## config.mk

```make
export PLATFORM = asap7
export DESIGN_NAME = mem_byte_sequencer
export DESIGN_NICKNAME = d
export VERILOG_FILES = /design/src/rtl/mem_byte_sequencer.sv
export SDC_FILE = /design/constraint.sdc
export NUM_CORES = 1
export LEC_CHECK = 0
export BUFFER_PORTS_ARGS = -buffer_cell BUFx2_ASAP7_75t_R
export CORE_ASPECT_RATIO = 0.75
export CORE_MARGIN = 1.2
export CORE_UTILIZATION = 51
export CORNER = BC
export CTS_CLUSTER_SIZE = 25
export DETAILED_ROUTE_END_ITERATION = 8
export GPL_ROUTABILITY_DRIVEN = 0
export PLACE_DENSITY = 0.79
export SETUP_SLACK_MARGIN = 20.0
export SYNTH_ARGS = -nofsm -noshare
export SYNTH_HDL_FRONTEND = slang
export SYNTH_SLANG_ARGS = --single-unit
```

## constraint.sdc

```tcl
# times in ps, capacitances in fF
create_clock -name clk -period 340 [get_ports clk]
set_clock_uncertainty 15 [all_clocks]
set_input_delay 68 -clock clk [delete_from_list [all_inputs] [get_ports clk]]
set_output_delay 68 -clock clk [all_outputs]
set_load 2 [all_outputs]
```

## src/rtl/mem_byte_sequencer.sv

```systemverilog
// Byte-serial load/store sequencer between the memory stage and a byte-wide data memory.
// Ports: clk/reset; Req* request in; Busy/Done/Err/RData out; Mem* byte-access bus.
module mem_byte_sequencer (
    input  logic        clk,
    input  logic        reset,
    input  logic        Req,
    input  logic        ReqRead,
    input  logic        ReqWrite,
    input  logic [2:0]  ReqFunct3,
    input  logic [31:0] ReqAddr,
    input  logic [31:0] ReqWData,
    output logic        Busy,
    output logic        Done,
    output logic        Err,
    output logic [31:0] RData,
    output logic [31:0] MemSum,
    output logic [31:0] MemWData,
    output logic        MemWrite,
    output logic        MemRead,
    output logic [2:0]  MemFunct3,
    input  logic [31:0] MemRData
);

    typedef enum logic [1:0] {
        IDLE,
        ACCESS,
        DONE
    } state_t;

    state_t      state;
    logic [1:0]  k;
    logic [1:0]  last;
    logic [31:0] base;
    logic [31:0] wdata;
    logic [2:0]  f3;
    logic        is_read;
    logic [31:0] asm_q;

    logic        req_ok;
    logic [1:0]  req_last;
    logic        f3_ok;
    logic        aligned;
    logic [1:0]  k_nxt;
    logic [31:0] nxt_asm;
    logic [31:0] ext_data;
    logic [31:0] wdata_sh;

    // Only the low byte of the memory read port carries data.
    logic        unused_rdata;
    assign unused_rdata = ^MemRData[31:8];

    assign Busy      = (state != IDLE);
    assign MemFunct3 = 3'b000;

    // Request decode, evaluated only in the acceptance cycle.
    always_comb begin
        f3_ok    = 1'b0;
        aligned  = 1'b1;
        req_last = 2'd0;
        unique case (ReqFunct3)
            3'b000: f3_ok = 1'b1;
            3'b001: begin
                f3_ok    = 1'b1;
                aligned  = ~ReqAddr[0];
                req_last = 2'd1;
            end
            3'b010: begin
                f3_ok    = 1'b1;
                aligned  = (ReqAddr[1:0] == 2'b00);
                req_last = 2'd3;
            end
            3'b100: f3_ok = ReqRead;
            3'b101: begin
                f3_ok    = ReqRead;
                aligned  = ~ReqAddr[0];
                req_last = 2'd1;
            end
            default: f3_ok = 1'b0;
        endcase
        req_ok = (ReqRead ^ ReqWrite) & f3_ok & aligned;
    end

    assign k_nxt    = k + 2'd1;
    assign wdata_sh = wdata >> {k_nxt, 3'b000};

    // The byte being read this cycle lands in lane k at the closing edge.
    assign nxt_asm = asm_q | ({24'b0, MemRData[7:0]} << {k, 3'b000});

    always_comb begin
        ext_data = nxt_asm;
        unique case (f3[1:0])
            2'b00: ext_data = {{24{nxt_asm[7] & ~f3[2]}}, nxt_asm[7:0]};
            2'b01: ext_data = {{16{nxt_asm[15] & ~f3[2]}}, nxt_asm[15:0]};
            default: ext_data = nxt_asm;
        endcase
    end

    always_ff @(posedge clk) begin
        if (reset) begin
            state    <= IDLE;
            k        <= 2'd0;
            last     <= 2'd0;
            base     <= 32'd0;
            wdata    <= 32'd0;
            f3       <= 3'd0;
            is_read  <= 1'b0;
            asm_q    <= 32'd0;
            Done     <= 1'b0;
            Err      <= 1'b0;
            RData    <= 32'd0;
            MemSum   <= 32'd0;
            MemWData <= 32'd0;
            MemWrite <= 1'b0;
            MemRead  <= 1'b0;
        end else begin
            unique case (state)
                IDLE: begin
                    Done <= 1'b0;
                    Err  <= 1'b0;
                    if (Req) begin
                        base    <= ReqAddr;
                        wdata   <= ReqWData;
                        f3      <= ReqFunct3;
                        is_read <= ReqRead;
                        k       <= 2'd0;
                        last    <= req_last;
                        asm_q   <= 32'd0;
                        if (req_ok) begin
                            state    <= ACCESS;
                            MemSum   <= ReqAddr;
                            MemRead  <= ReqRead;
                            MemWrite <= ReqWrite;
                            MemWData <= {24'b0, ReqWData[7:0]};
                        end else begin
                            state <= DONE;
                            Done  <= 1'b1;
                            Err   <= 1'b1;
                            RData <= 32'd0;
                        end
                    end
                end
                ACCESS: begin
                    asm_q <= nxt_asm;
                    if (k == last) begin
                        state    <= DONE;
                        Done     <= 1'b1;
                        Err      <= 1'b0;
                        RData    <= is_read ? ext_data : 32'd0;
                        MemRead  <= 1'b0;
                        MemWrite <= 1'b0;
                        MemWData <= 32'd0;
                    end else begin
                        k        <= k_nxt;
                        MemSum   <= base + {30'b0, k_nxt};
                        MemWData <= {24'b0, wdata_sh[7:0]};
                    end
                end
                DONE: begin
                    state <= IDLE;
                    Done  <= 1'b0;
                    Err   <= 1'b0;
                    k     <= 2'd0;
                end
                default: state <= IDLE;
            endcase
        end
    end

endmodule

```

### After elaboration in Yosys (flattened, before gate mapping)

Index checks and enable logic that the tools add are counted.

| operators by class | value |
|---|---|
| add/subtract/negate cells | 2 |
| equal/unequal tests | 13 |
| shifts and indexed selects | 2 |
| multiplexer cells | 38 |
| bitwise operators | 8 |
| reductions and logical operators | 19 |

Operators by type and width:

| kind | count |
|---|---|
| 32-bit 2-to-1 mux | 10 |
| 32-bit case mux with 2 select lines | 5 |
| 32-bit by 2-bit adder with 32-bit output | 1 |
| 32-bit bitwise OR | 1 |
| 8-bit by 5-bit left shift with 32-bit output | 1 |
| 32-bit by 5-bit >> shifter with 8-bit output | 1 |
| 4-bit AND reduction | 3 |
| 2-bit 2-to-1 mux | 5 |
| 2-bit != test, second input constant | 5 |
| 1-bit 2-to-1 mux | 8 |
| 8-bit 2-to-1 mux | 1 |
| 1-bit case mux with 2 select lines | 4 |
| 2-bit case mux with 2 select lines | 2 |
| 2-bit AND reduction | 4 |
| 3-bit equality test, second input constant | 2 |
| 2-bit zero test | 3 |
| 1-bit case mux with 3 select lines | 2 |
| 2-bit case mux with 3 select lines | 1 |
| 3-bit AND reduction | 2 |
| 1-bit bitwise AND | 4 |
| 2-bit by 1-bit equality test with 1-bit output, second input constant | 2 |
| 2-bit nonzero test | 2 |
| 2-bit OR reduction | 2 |
| 3-bit by 1-bit equality test with 1-bit output, second input constant | 1 |
| 9 further kinds | 10 |

| word-level totals | value |
|---|---|
| bits in registers | 206 |
| input bits | 104 |

### Logic depth before layout (Yosys ltp)

Gate-level depths: netlist of run 1.

| depth | value |
|---|---|
| depth after elaboration | 8 |
| depth in mapped cells | 14 |
| depth with buffers taken out | 10 |

### Least setup slack after synthesis of run 1

No wires, ideal clock.

| timing | value |
|---|---|
| path kind | register to register |
| start | register k[1] |
| end | register MemSum[31] |
| setup time | 9.2 ps |
| arrival time | 353.7 ps |
| setup slack | -37.8 ps |
| stages on the path, launching flop included | 15 |
| path buffers | 4 |
| period minus slack after synthesis | 377.8 ps |
| cells stage by stage | DFFHQNx1 > BUFx2 > BUFx2 > INVx1 > NAND2x1 > NAND2x1 > FAx1 > OR5x1 > BUFx3 > OR2x2 > BUFx6f > OR3x1 > NOR2x1 > XNOR2x2 > AO32x1 |

| on the way | value |
|---|---|
| word-level cells in the longest chain between the ends | 4 |
| elaborated cells between the ends (all ways) | 7 |
| those cells by class | add/sub: 2; eq/ne: 2; mux: 2; reduce/logical: 1 |

Ends and longest elaborated chain:

| item | line | RTL |
|---|---|---|
| from (decl) | 31 | `logic [1:0] k;` |
| from (signal assigned) | 153 | `k <= k_nxt;` |
| 2-bit by 1-bit adder with 2-bit output | 83 | `assign k_nxt = k + 2'd1;` |
| 32-bit by 2-bit adder with 32-bit output | 154 | `MemSum <= base + {30'b0, k_nxt};` |
| 32-bit 2-to-1 mux | 144 | `if (k == last) begin` |
| 32-bit case mux with 2 select lines | 116 | `unique case (state)` |
| to (signal assigned) | 130 | `MemSum <= ReqAddr;` |
| to (signal assigned) | 154 |  |
| to (decl) | 16 | `output logic [31:0] MemSum,` |

Several ways; a longest one is shown, not always the timed one. The select of a mux whose other input is x is not followed.
A chain may end at the register's enable or synchronous reset.

### Final worst setup path of run 1

| timing | value |
|---|---|
| start | register k[1] |
| end | register MemSum[14] |

Same word-level chain as after synthesis.

==> summary.txt, run 1 <==
CTS
  • Later-pin clock latency in the skew report: 65 ps
  • Clock Path Buffers: 2
  • Post-CTS Hold Fix Bufs: 0
  • Clk slew on worst S/H paths: 14 ps
  • TritonCTS clock tree: done
  • Inserted Clock Buffers: 17
  • H-tree level count: 4
  • Root Buffer: BUFx4
  • Clock sinks: 182

Synthesis
  • Top cells by area, synth: DFFHQNx1 (40%), OA211x2 (9.1%), OA21x2 (6.5%), OAI22x1 (6.2%), NAND2x1 (5.7%)
  • Adder-Cell Fraction of Synth Area: 0.00156
  • Dominant cell type by area after synthesis: DFFHQNx1
  • Largest family of logic cells by synthesized area: compound AO/OA/AOI/OAI gates
  • Compound-Gate Fraction of Synth Area: 0.310
  • Synth warnings: 1
  • Seq/Total Area, Yosys: 0.404
  • Mean Syn Cell Area: 0.131 um^2
  • Post-Synthesis Cells: 1005
  • Yosys cell types: 33
  • FF+latch count, synth: 182
  • Xor-xnor portion of the synthesized cell area: 0.0183
  • Synthesized cell area: 131 um^2
  • Yosys top cell area share: 0.404
  • Share of synthesized flip-flops with an asynchronous set or reset: 0
  • Simple logic cell fraction of the synthesized area: 0.163
  • Top_reg_cell synth: DFFHQNx1

Place
  • IO buf count: 156
  • Placed Cells: 1205
  • Hpwl dp: 2000 um

Setup path
  • Crit path cell chain: INVx6 > NAND2x2 > NAND2x1 > FAx1 > OR5x2 > OR4x1 > OR2x2 > XNOR2x2 > OA211x2 > AOI211x1
  • CP Data Required Time: 376 ps
  • Crit path DAT: 349 ps
  • R2r setup slk: 27 ps
  • Worst setup SP type: flip-flop
  • CP endpoint kind: flip-flop
  • Critical R2R Capture: MemSum[14]
  • Crit-path max cell delay: 51 ps
  • Slowest CP cell: DFFHQNx2
  • Worst Path Max Fanout: 9
  • Crit Path Category: reg2reg
  • Top delay family on crit path: simple AND/OR/NAND/NOR gates
  • R2R Path Start: k[1]
  • R2R cell count: 10
  • Sum of buffers and inverters on the critical path: 1

Power and ir drop
  • P per Cell Area: 13600 nW/um^2
  • VDD IR-drop max: 4.24 mV
  • Pint: 1460 uW
  • Flop pwr share: 0.453
  • Switching pwr: 541 uW
  • Leak pwr: 0.0933 uW
  • Clock Power Share: 0.385
  • Sw Share: 0.271
  • Combinational fraction of design power: 0.161

Die
  • I/O pin cnt: 208
  • Row count: 50
  • Die Y: 16.3 um
  • Starting Density: 0.526
  • Die W: 20.9 um
  • Core area: 249 um^2
  • Die ar.: 341 um^2

GRT
  • Pin count of the biggest net entering global routing: 78
  • Vias in the first global route: 8658
  • Gr usage total: 0.101
  • First-pass GRT wire length: 4440 um
  • Remaining global-route overflow: 0

Routing
  • DR iter-0 viols: 255
  • M4 routed WL: 330 um
  • Wire length per cell: 2.30 um
  • DR vias/cell: 7.67
  • WL M3: 1240 um
  • Via Count: 9493
  • Drt total wl: 2850 um
  • DRT M2 WL: 1150 um
  • Drt drc: 0
  • TritonRoute pass-1 iters: 4
  • Routed Antenna Nets: 0

STA
  • Part of the cycle the worst path needs: 0.920
  • Hold_ws: 7.89 ps
  • Final setup vio count: 0
  • Final hold violations: 0
  • Tmin final: 313 ps
  • RSZ-0062 raised after global routing: no
  • Measured slew at the worst slew-check pin: 127 ps
  • Fmax: 3200 MHz
  • Fin. max-slew vios: 0
  • Max_slew headroom: 0.604

Finish
  • # diodes: 0
  • Area added between synthesis and finish: 12.2%
  • Fill count: 1302
  • Layout cell share with drive strength beyond 1: 0.442
  • Non-Filler Instances: 1238
  • # nets final: 1230

Run status
  • Status: complete, no violations

Hold path
  • Worst Hold Launch: ReqWData[27]
  • Hold WC Path Type: in2reg
  • Worst min-delay path endpoint: wdata[27]
  • Worst hold path depth: 2

Job
  • Max cap viols: 0
-- how the worst max path moves through the flow --
stage,startpoint,end,slack (ps),cells past startpoint
floorplan,k[1],MemSum[31],15,14
global placement,k[1],MemSum[31],2,10
detailed placement,k[1],MemSum[31],-0.7,10
CTS,k[1],MemSum[31],25,10
global route,k[1],MemSum[14],20,10
finish,k[1],MemSum[14],27,10
-- sequential cells by signal, indices dropped and copies added, names as in the netlist --
name / cells
state: 2
RData: 32
Done: 1
last: 2
wdata: 32
Err: 1
is_read: 1
MemRead: 1
asm_q: 32
MemSum: 32
f3: 3
MemWData: 8
base: 32
MemWrite: 1
k: 2
-- cell usage after synthesis, drive strengths merged (10+ instances only) --
| cell | n |
|---|---|
| OAI22 | 56 |
| AO21 | 30 |
| INV | 121 |
| DFFHQN | 182 |
| XNOR2 | 12 |
| AND3 | 14 |
| AND2 | 44 |
| OR2 | 36 |
| OR3 | 20 |
| OA211 | 102 |
| OR4 | 10 |
| OA21 | 83 |
| BUF | 106 |
| NAND2 | 86 |
| AO32 | 18 |
| AOI211 | 15 |
| NOR2 | 22 |
| OAI21 | 16 |
-- layout make-up --
class	count	area (um^2)	area share
Timing Repair Buffer	181	13.9	0.0944
Clock inverter	10	0.948	0.00643
Multi-Input combinational cell	595	64.9	0.441
Tap cell	100	2.92	0.0198
Inverter	121	5.38	0.0365
Clock buffer	22	4.94	0.0336
Tie cell	27	1.18	0.00802
Sequential cell	182	53.1	0.361
-- placed cells by master, fill, tap and decap left out, drive strengths merged, types with 22 or more instances in the layout --
cell    instances
DFFHQN        182
OA21           83
OAI22          56
AND2           44
NAND2          86
TIELO          27
BUF           203
AO21           30
NOR2           22
OR2            36
INV           131
OA211         102
-- timing repair --
action	4_1_cts	5_1_grt
setup buffers	1	0
gates resized for setup	3	1
endpoints found under the setup margin	18	2
-- per-stage QoR --
step                TNS, ps  setup slack [ps]  utilization  total power (uW)  area [um^2]
global route              0              20.0        0.591              2040          147
CTS                       0              25.0        0.590              2000          147
floorplan                 0              14.6            -              1200          133
global placement          0              1.58        0.566              1250          141
finish                    0              27.4        0.591              2000          147
detailed placement   -0.683            -0.683        0.566              1250          141
-- power groups by stage --
| stage | sequential (uW) | combinational [uW] | clock [uW] |
|---|---|---|---|
| 6_report | 907 | 323 | 771 |
| 5_1_grt | 910 | 338 | 796 |
| 4_1_cts | 908 | 323 | 774 |
| 3_5_place_dp | 933 | 321 | 0 |
| 3_3_place_gp | 933 | 319 | 0 |
| 2_1_floorplan | 927 | 273 | 0 |
-- cells by family after synthesis --
| logic type | count (synthesis) |
|---|---|
| xor+xnor | 15 |
| other cells | 1 |
| compound gates | 340 |
| buf+inv | 227 |
| fa+ha+maj | 1 |
| simple gates | 239 |
| flops | 182 |
-- metal layers --
layer / up-vias / global-route usage
M7: - / 0
M6: 0 / 0
M5: 2 / 0.0305
M4: 120 / 0.0380
M3: 635 / 0.175
M2: 5084 / 0.253
M1: 3652 / -
No activity file was read; power rests on OpenSTA's default activity.
==> run 2, diff against run 1 <==
- CORE_UTILIZATION: 51 -> 56
- PLACE_DENSITY: 0.79 -> 0.82
- clock period: 340 -> 330 ps (I/O delays scaled with it)
==> run 2 against run 1 <==
Compared with the run above: sequential share of layout area is 0.54 points lower; final cell count up 0.32%; first-iteration DRC count fell by 14%; count of clock-buffer cells in the layout fell by 2; fmax is 3.5% higher; register-to-register slack about the same; largest cell class unchanged.
==> summary.txt, run 2 (same netlist as run 1, synthesis figures left out) <==
CTS
  • Clock Path Buffers: 2 (unchanged)
  • Later-pin clock latency in the skew report: 65 ps (about the same)
  • Clk slew on worst S/H paths: 17 ps (was 14 ps)
  • Clock sinks: 182 (unchanged)
  • Post-CTS Hold Fix Bufs: 0 (unchanged)
  • H-tree level count: 4 (unchanged)
  • Inserted Clock Buffers: 17 (unchanged)
  • Root Buffer: BUFx4 (unchanged)
  • TritonCTS clock tree: done (unchanged)

Routing
  • M4 routed WL: 350 um (was 330 um)
  • Via Count: 9580 (was 9493)
  • Wire length per cell: 2.23 um (was 2.30 um)
  • Routed Antenna Nets: 0 (unchanged)
  • Drt drc: 0 (unchanged)
  • DR vias/cell: 7.71 (was 7.67)
  • Drt total wl: 2770 um (was 2850 um)
  • TritonRoute pass-1 iters: 4 (unchanged)
  • WL M3: 1200 um (was 1240 um)
  • DR iter-0 viols: 220 (was 255)
  • DRT M2 WL: 1100 um (was 1150 um)

Setup path
  • Crit-path max cell delay: 52 ps (was 51 ps)
  • Crit Path Category: reg2reg (unchanged)
  • CP endpoint kind: flip-flop (unchanged)
  • R2R cell count: 10 (unchanged)
  • Crit path cell chain: INVx1 > NAND2x2 > NAND2x2 > FAx1 > OR5x1 > OR2x2 > OR3x1 > NOR2x1 > XNOR2x2 > AO32x1 (was INVx6 > NAND2x2 > NAND2x1 > FAx1 > OR5x2 > OR4x1 > OR2x2 > XNOR2x2 > OA211x2 > AOI211x1)
  • Slowest CP cell: DFFHQNx1 (was DFFHQNx2)
  • Worst setup SP type: flip-flop (unchanged)
  • Most numerous cell on the critical path: NAND2x2
  • R2r setup slk: 28 ps (was 27 ps)
  • R2R Path Start: k[0] (was k[1])
  • Crit path DAT: 346 ps (was 349 ps)
  • Critical R2R Capture: MemSum[31] (was MemSum[14])
  • Worst Path Max Fanout: 10 (was 9)
  • CP Data Required Time: 374 ps (was 376 ps)

Die
  • I/O pin cnt: 208 (unchanged)
  • Starting Density: 0.575 (was 0.526)
  • Die Y: 15.7 um (was 16.3 um)
  • Die W: 20.1 um (was 20.9 um)
  • Row count: 48 (was 50)
  • Die ar.: 314 um^2 (was 341 um^2)
  • Core area: 228 um^2 (was 249 um^2)

Hold path
  • Worst Hold Launch: ReqWData[14] (was ReqWData[27])
  • Worst hold path depth: 2 (unchanged)
  • Hold WC Path Type: in2reg (unchanged)
  • Worst min-delay path endpoint: wdata[14] (was wdata[27])

Finish
  • Area added between synthesis and finish: 13.9% (was 12.2%)
  • # nets final: 1238 (was 1230)
  • Layout cell share with drive strength beyond 1: 0.445 (was 0.442)
  • # diodes: 0 (unchanged)
  • Commonest cells after routing, fill and taps aside: DFFHQNx1 (181), BUFx2 (156), INVx1 (119), OA211x2 (102), OA21x2 (83) (was DFFHQNx1 (180), BUFx2 (156), INVx1 (119), OA211x2 (102))
  • Final core occ: 0.655 (was 0.591)
  • Commonest non-fill, non-tap cell in the layout: DFFHQNx1 (unchanged)
  • Fill count: 1171 (was 1302)

GRT
  • Remaining global-route overflow: 0 (unchanged)
  • Gr usage total: 0.104 (was 0.101)
  • Pin count of the biggest net entering global routing: 41 (was 78)
  • Vias in the first global route: 8598 (was 8658)
  • First-pass GRT wire length: 4280 um (was 4440 um)

STA
  • Measured slew at the worst slew-check pin: 135 ps (was 127 ps)
  • Final hold violations: 0 (unchanged)
  • Fin. max-slew vios: 0 (unchanged)
  • Tmin final: 302 ps (was 313 ps)
  • Setup TNS: 0 ps (unchanged)
  • Max_slew headroom: 0.577 (was 0.604)
  • Final setup vio count: 0 (unchanged)
  • Part of the cycle the worst path needs: 0.916 (was 0.920)
  • Fmax: 3310 MHz (was 3200 MHz)
  • RSZ-0062 raised after global routing: no (unchanged)

Power and ir drop
  • P per Cell Area: 14100 nW/um^2 (was 13600 nW/um^2)
  • Leak pwr: 0.0948 uW (was 0.0933 uW)
  • VDD IR-drop max: 4.73 mV (was 4.24 mV)

Job
  • Max cap viols: 0 (unchanged)

Run status
  • Status: complete, no violations (unchanged)

Place
  • IO buf count: 156 (unchanged)
  • Hpwl dp: 1990 um (was 2000 um)
==> run 2: cell count changes in the layout (fill, tap and decap cells not counted), sizes merged <==
cell	delta
INV	-4
CKINVDC	+6
BUF	+6
==> run 2: area by class of cell <==
| type | instances | area (um^2) | area share |
|---|---|---|---|
| repair buffers | 189 | 14.7 | 0.0985 |
| flip-flops and latches | 182 | 53.1 | 0.355 |
| tie cells | 27 | 1.18 | 0.00790 |
| clock buffers | 20 | 4.68 | 0.0313 |
| inverters | 121 | 5.38 | 0.0360 |
| multi-input cells | 595 | 64.9 | 0.434 |
| well taps | 96 | 2.80 | 0.0187 |
| clock inverters | 12 | 2.77 | 0.0185 |
==> run 2: how the worst max path moves through the flow <==
stage	to	slack, ps	startpoint
5_1_grt	MemSum[9]	21	k[0]
3_5_place_dp	MemSum[31]	5	k[1]
4_1_cts	MemSum[9]	23	k[1]
2_1_floorplan	MemSum[31]	5	k[1]
6_report	MemSum[31]	28	k[0]
3_3_place_gp	MemSum[31]	6	k[1]
==> run 2: power by group <==
part | switching, uW | internal, uW | total, uW | leakage (uW)
Combinational | 172 | 160 | 333 | 0.0591
Clock | 389 | 447 | 836 | 0.00600
Sequential | 40.7 | 894 | 935 | 0.0297
==> run 2: worst max-delay path: cells and delay by family, from the launching register on <==
family / cells / cell delay, ps
compound gates: 1 / 20
xor+xnor: 1 / 26
fa+ha+maj: 1 / 18
buf+inv: 1 / 21
flops: 1 / 52
simple gates: 6 / 142
==> run 2: per-stage QoR <==
step / hold WS, ps / std cells / power (uW) / setup WS, ps / area [um^2]
final: 4.55 / 1242 / 2100 / 27.9 / 149
after floorplan: 19.4 / 1031 / 1240 / 4.86 / 133
after global placement: 20.1 / 1207 / 1290 / 6.48 / 142
after global routing: 1.63 / 1242 / 2150 / 20.5 / 149
after detailed placement: 20.4 / 1207 / 1290 / 4.64 / 142
after CTS: 3.84 / 1240 / 2110 / 22.6 / 149
==> run 2: layer usage <==
layer  share of wire  vias to the layer above  global-route usage
M7                 0                        -                   0
M6                 0                        0                   0
M5             0.042                        2              0.0329
M4              0.13                      115              0.0380
M3              0.43                      713               0.187
M2              0.40                     5082               0.253
M1                 -                     3668                   -
==> run 2: repair_timing <==
item / CTS / global route
pin swaps: 1 / 3
gates resized for setup: 2 / 0
setup buffers: 1 / 2
endpoints found under the setup margin: 18 / 3
==> run 3, diff against run 2 <==
- clock period: 330 -> 308 ps (I/O delays scaled with it)
==> run 3 against run 2 <==
Compared with the run above: clock power decreased by 3.0%; count of clock-buffer cells in the layout shrank 2; fmax increased by 4.0%; combinational power rose by 11%; sequential cell count stayed put; worst setup slack worse by 10 ps; sequential share of layout area shrank 0.52 points; utilization rose by 0.98 points; wire length shrank 0.94%; via count fell by 0.34%; critical endpoint is now MemSum[9]; largest cell class unchanged.
==> summary.txt, run 3 (same netlist as run 1, synthesis figures left out) <==
Routing
  • Top sig layer: M5
  • Routed Antenna Nets: 0 (unchanged)
  • DRT M2 WL: 1120 um (was 1100 um)
  • Drt drc: 0 (unchanged)
  • M4 routed WL: 315 um (was 350 um)
  • Via Count: 9547 (was 9580)
  • TritonRoute pass-1 iters: 6 (was 4)
  • WL M3: 1210 um (was 1200 um)
  • DR iter-0 viols: 322 (was 220)
  • DR vias/cell: 7.49 (was 7.71)
  • Drt total wl: 2740 um (was 2770 um)
  • Wire length per cell: 2.15 um (was 2.23 um)

Finish
  • Fill count: 1198 (was 1171)
  • Commonest cells after routing, fill and taps aside: DFFHQNx1 (181), BUFx2 (177), INVx1 (119), OA211x2 (102), OA21x2 (83) (was DFFHQNx1 (181), BUFx2 (156), INVx1 (119), OA211x2 (102), OA21x2 (83))
  • Area of the multi-input gates: 65.0 um^2 (was 64.9 um^2)
  • Final core occ: 0.665 (was 0.655)
  • Register area: 53.1 um^2 (unchanged)
  • Area added between synthesis and finish: 15.6% (was 13.9%)
  • Design area: 152 um^2 (was 149 um^2)
  • # diodes: 0 (unchanged)
  • Commonest non-fill, non-tap cell in the layout: DFFHQNx1 (unchanged)
  • # nets final: 1270 (was 1238)
  • Layout cell share with drive strength beyond 1: 0.463 (was 0.445)

Hold path
  • Worst Hold Launch: ReqAddr[3] (was ReqWData[14])
  • Worst min-delay path endpoint: base[3] (was wdata[14])
  • Hold WC Path Type: in2reg (unchanged)
  • Worst hold path depth: 2 (unchanged)

STA
  • Final setup vio count: 0 (unchanged)
  • Fmax: 3440 MHz (was 3310 MHz)
  • Final hold violations: 0 (unchanged)
  • Max_slew headroom: 0.574 (was 0.577)
  • Fin. max-slew vios: 0 (unchanged)
  • Tmin final: 290 ps (was 302 ps)
  • Measured slew at the worst slew-check pin: 136 ps (was 135 ps)
  • RSZ-0062 raised after global routing: yes (was no)
  • Part of the cycle the worst path needs: 0.943 (was 0.916)

Job
  • Max cap viols: 0 (unchanged)

CTS
  • Clock Path Buffers: 2 (unchanged)
  • Clk slew on worst S/H paths: 15 ps (was 17 ps)
  • Later-pin clock latency in the skew report: 65 ps (about the same)
  • Inserted Clock Buffers: 17 (unchanged)
  • Root Buffer: BUFx4 (unchanged)
  • H-tree level count: 4 (unchanged)
  • TritonCTS clock tree: done (unchanged)
  • Clock sinks: 182 (unchanged)

Die
  • Die W: 20.1 um (unchanged)
  • I/O pin cnt: 208 (unchanged)
  • Starting Density: 0.575 (unchanged)
  • Core area: 228 um^2 (unchanged)
  • Die ar.: 314 um^2 (unchanged)
  • Row count: 48 (unchanged)
  • Die Y: 15.7 um (unchanged)

GRT
  • Vias in the first global route: 8686 (was 8598)
  • First-pass GRT wire length: 4330 um (was 4280 um)
  • Gr usage total: 0.104 (about the same)
  • Pin count of the biggest net entering global routing: 79 (was 41)
  • Remaining global-route overflow: 0 (unchanged)

Power and ir drop
  • P per Cell Area: 14400 nW/um^2 (was 14100 nW/um^2)
  • Leak pwr: 0.0969 uW (was 0.0948 uW)
  • VDD IR-drop max: 4.91 mV (was 4.73 mV)

Setup path
  • R2R cell count: 11 (was 10)
  • Critical R2R Capture: MemSum[9] (was MemSum[31])
  • CP endpoint kind: flip-flop (unchanged)
  • CP Data Required Time: 344 ps (was 374 ps)
  • Crit Path Category: reg2reg (unchanged)
  • Crit path DAT: 326 ps (was 346 ps)
  • R2r setup slk: 18 ps (was 28 ps)
  • R2R Path Start: k[1] (was k[0])
  • Worst Path Max Fanout: 5 (was 10)
  • Worst setup SP type: flip-flop (unchanged)

Place
  • Placed standard-cell area: 142 um^2 (about the same)
  • Hpwl dp: 1960 um (was 1990 um)
  • IO buf count: 156 (unchanged)

Run status
  • Status: complete, no violations (unchanged)
run 3: cell types whose count changed in the layout (fill, tap and decap cells not counted), moves of 2 or more:
cell | previous run | this run
BUFx6f | 8 | 11
BUFx2 | 156 | 177
BUFx24 | 3 | 1
OR3x1 | 19 | 17
CKINVDCx8 | 1 | 3
OR3x2 | 1 | 3
BUFx3 | 25 | 33
run 3: worst max path at each step:
stage                     start          to  slack (ps)  cells past startpoint
after global routing       k[1]   MemSum[9]          10                     11
final                      k[1]   MemSum[9]          18                     11
after global placement     k[1]  MemSum[31]           5                     10
after floorplan            k[1]  MemSum[31]         -17                     14
after detailed placement   k[1]  MemSum[31]           4                     10
after CTS                  k[1]   MemSum[9]          17                     11
run 3: timing repair:
item                                   CTS  global route
endpoints found under the hold margin    6            15
setup buffers                            5             4
hold buffers                             6            15
pin swaps                                4             4
gates resized for setup                  3             3
setup endpoints to repair               19            12
run 3: stage by stage:
stage / setup slack (ps) / std cells / total power, uW / setup TNS, ps / hold slack (ps)
floorplan: -17.1 / 1031 / 1330 / -133 / 19.4
global placement: 4.76 / 1212 / 1390 / 0 / 20.2
detailed placement: 3.73 / 1212 / 1390 / 0 / 20.3
CTS: 17.4 / 1255 / 2180 / 0 / 0.0544
global route: 10.2 / 1274 / 2230 / 0 / -0.0922
finish: 17.6 / 1274 / 2180 / 0 / 2.48
run 3: cell type report:
type                    count  share of cell area
inverters                 121              0.0355
flip-flops and latches    182               0.350
multi-input cells         595               0.428
well taps                  96              0.0185
tie cells                  27             0.00778
clock inverters            14              0.0203
clock buffers              18              0.0251
repair buffers            221               0.115
run 3: routing by layer:
| metal | global-route usage | up-vias |
|---|---|---|
| M5 | 0.0242 | 0 |
| M7 | 0 | - |
| M3 | 0.186 | 607 |
| M2 | 0.261 | 5113 |
| M4 | 0.0396 | 95 |
| M6 | 0 | 0 |
| M1 | - | 3732 |
run 3: critical path: stages, from the launching register on:
cell and delay (ps):
DFFHQNx2 53, BUFx6f 17, NAND2x2 7, NAND2x2 10
FAx1 17, OR5x1 43, BUFx3 20, OR3x1 24
OR2x2 19, XNOR2x2 18, OA211x2 22, AOI211x1 11
run 3: power by group:
| part | internal (uW) | switching [uW] |
|---|---|---|
| combinational | 179 | 189 |
| clock | 396 | 415 |
| sequential | 959 | 41.0 |
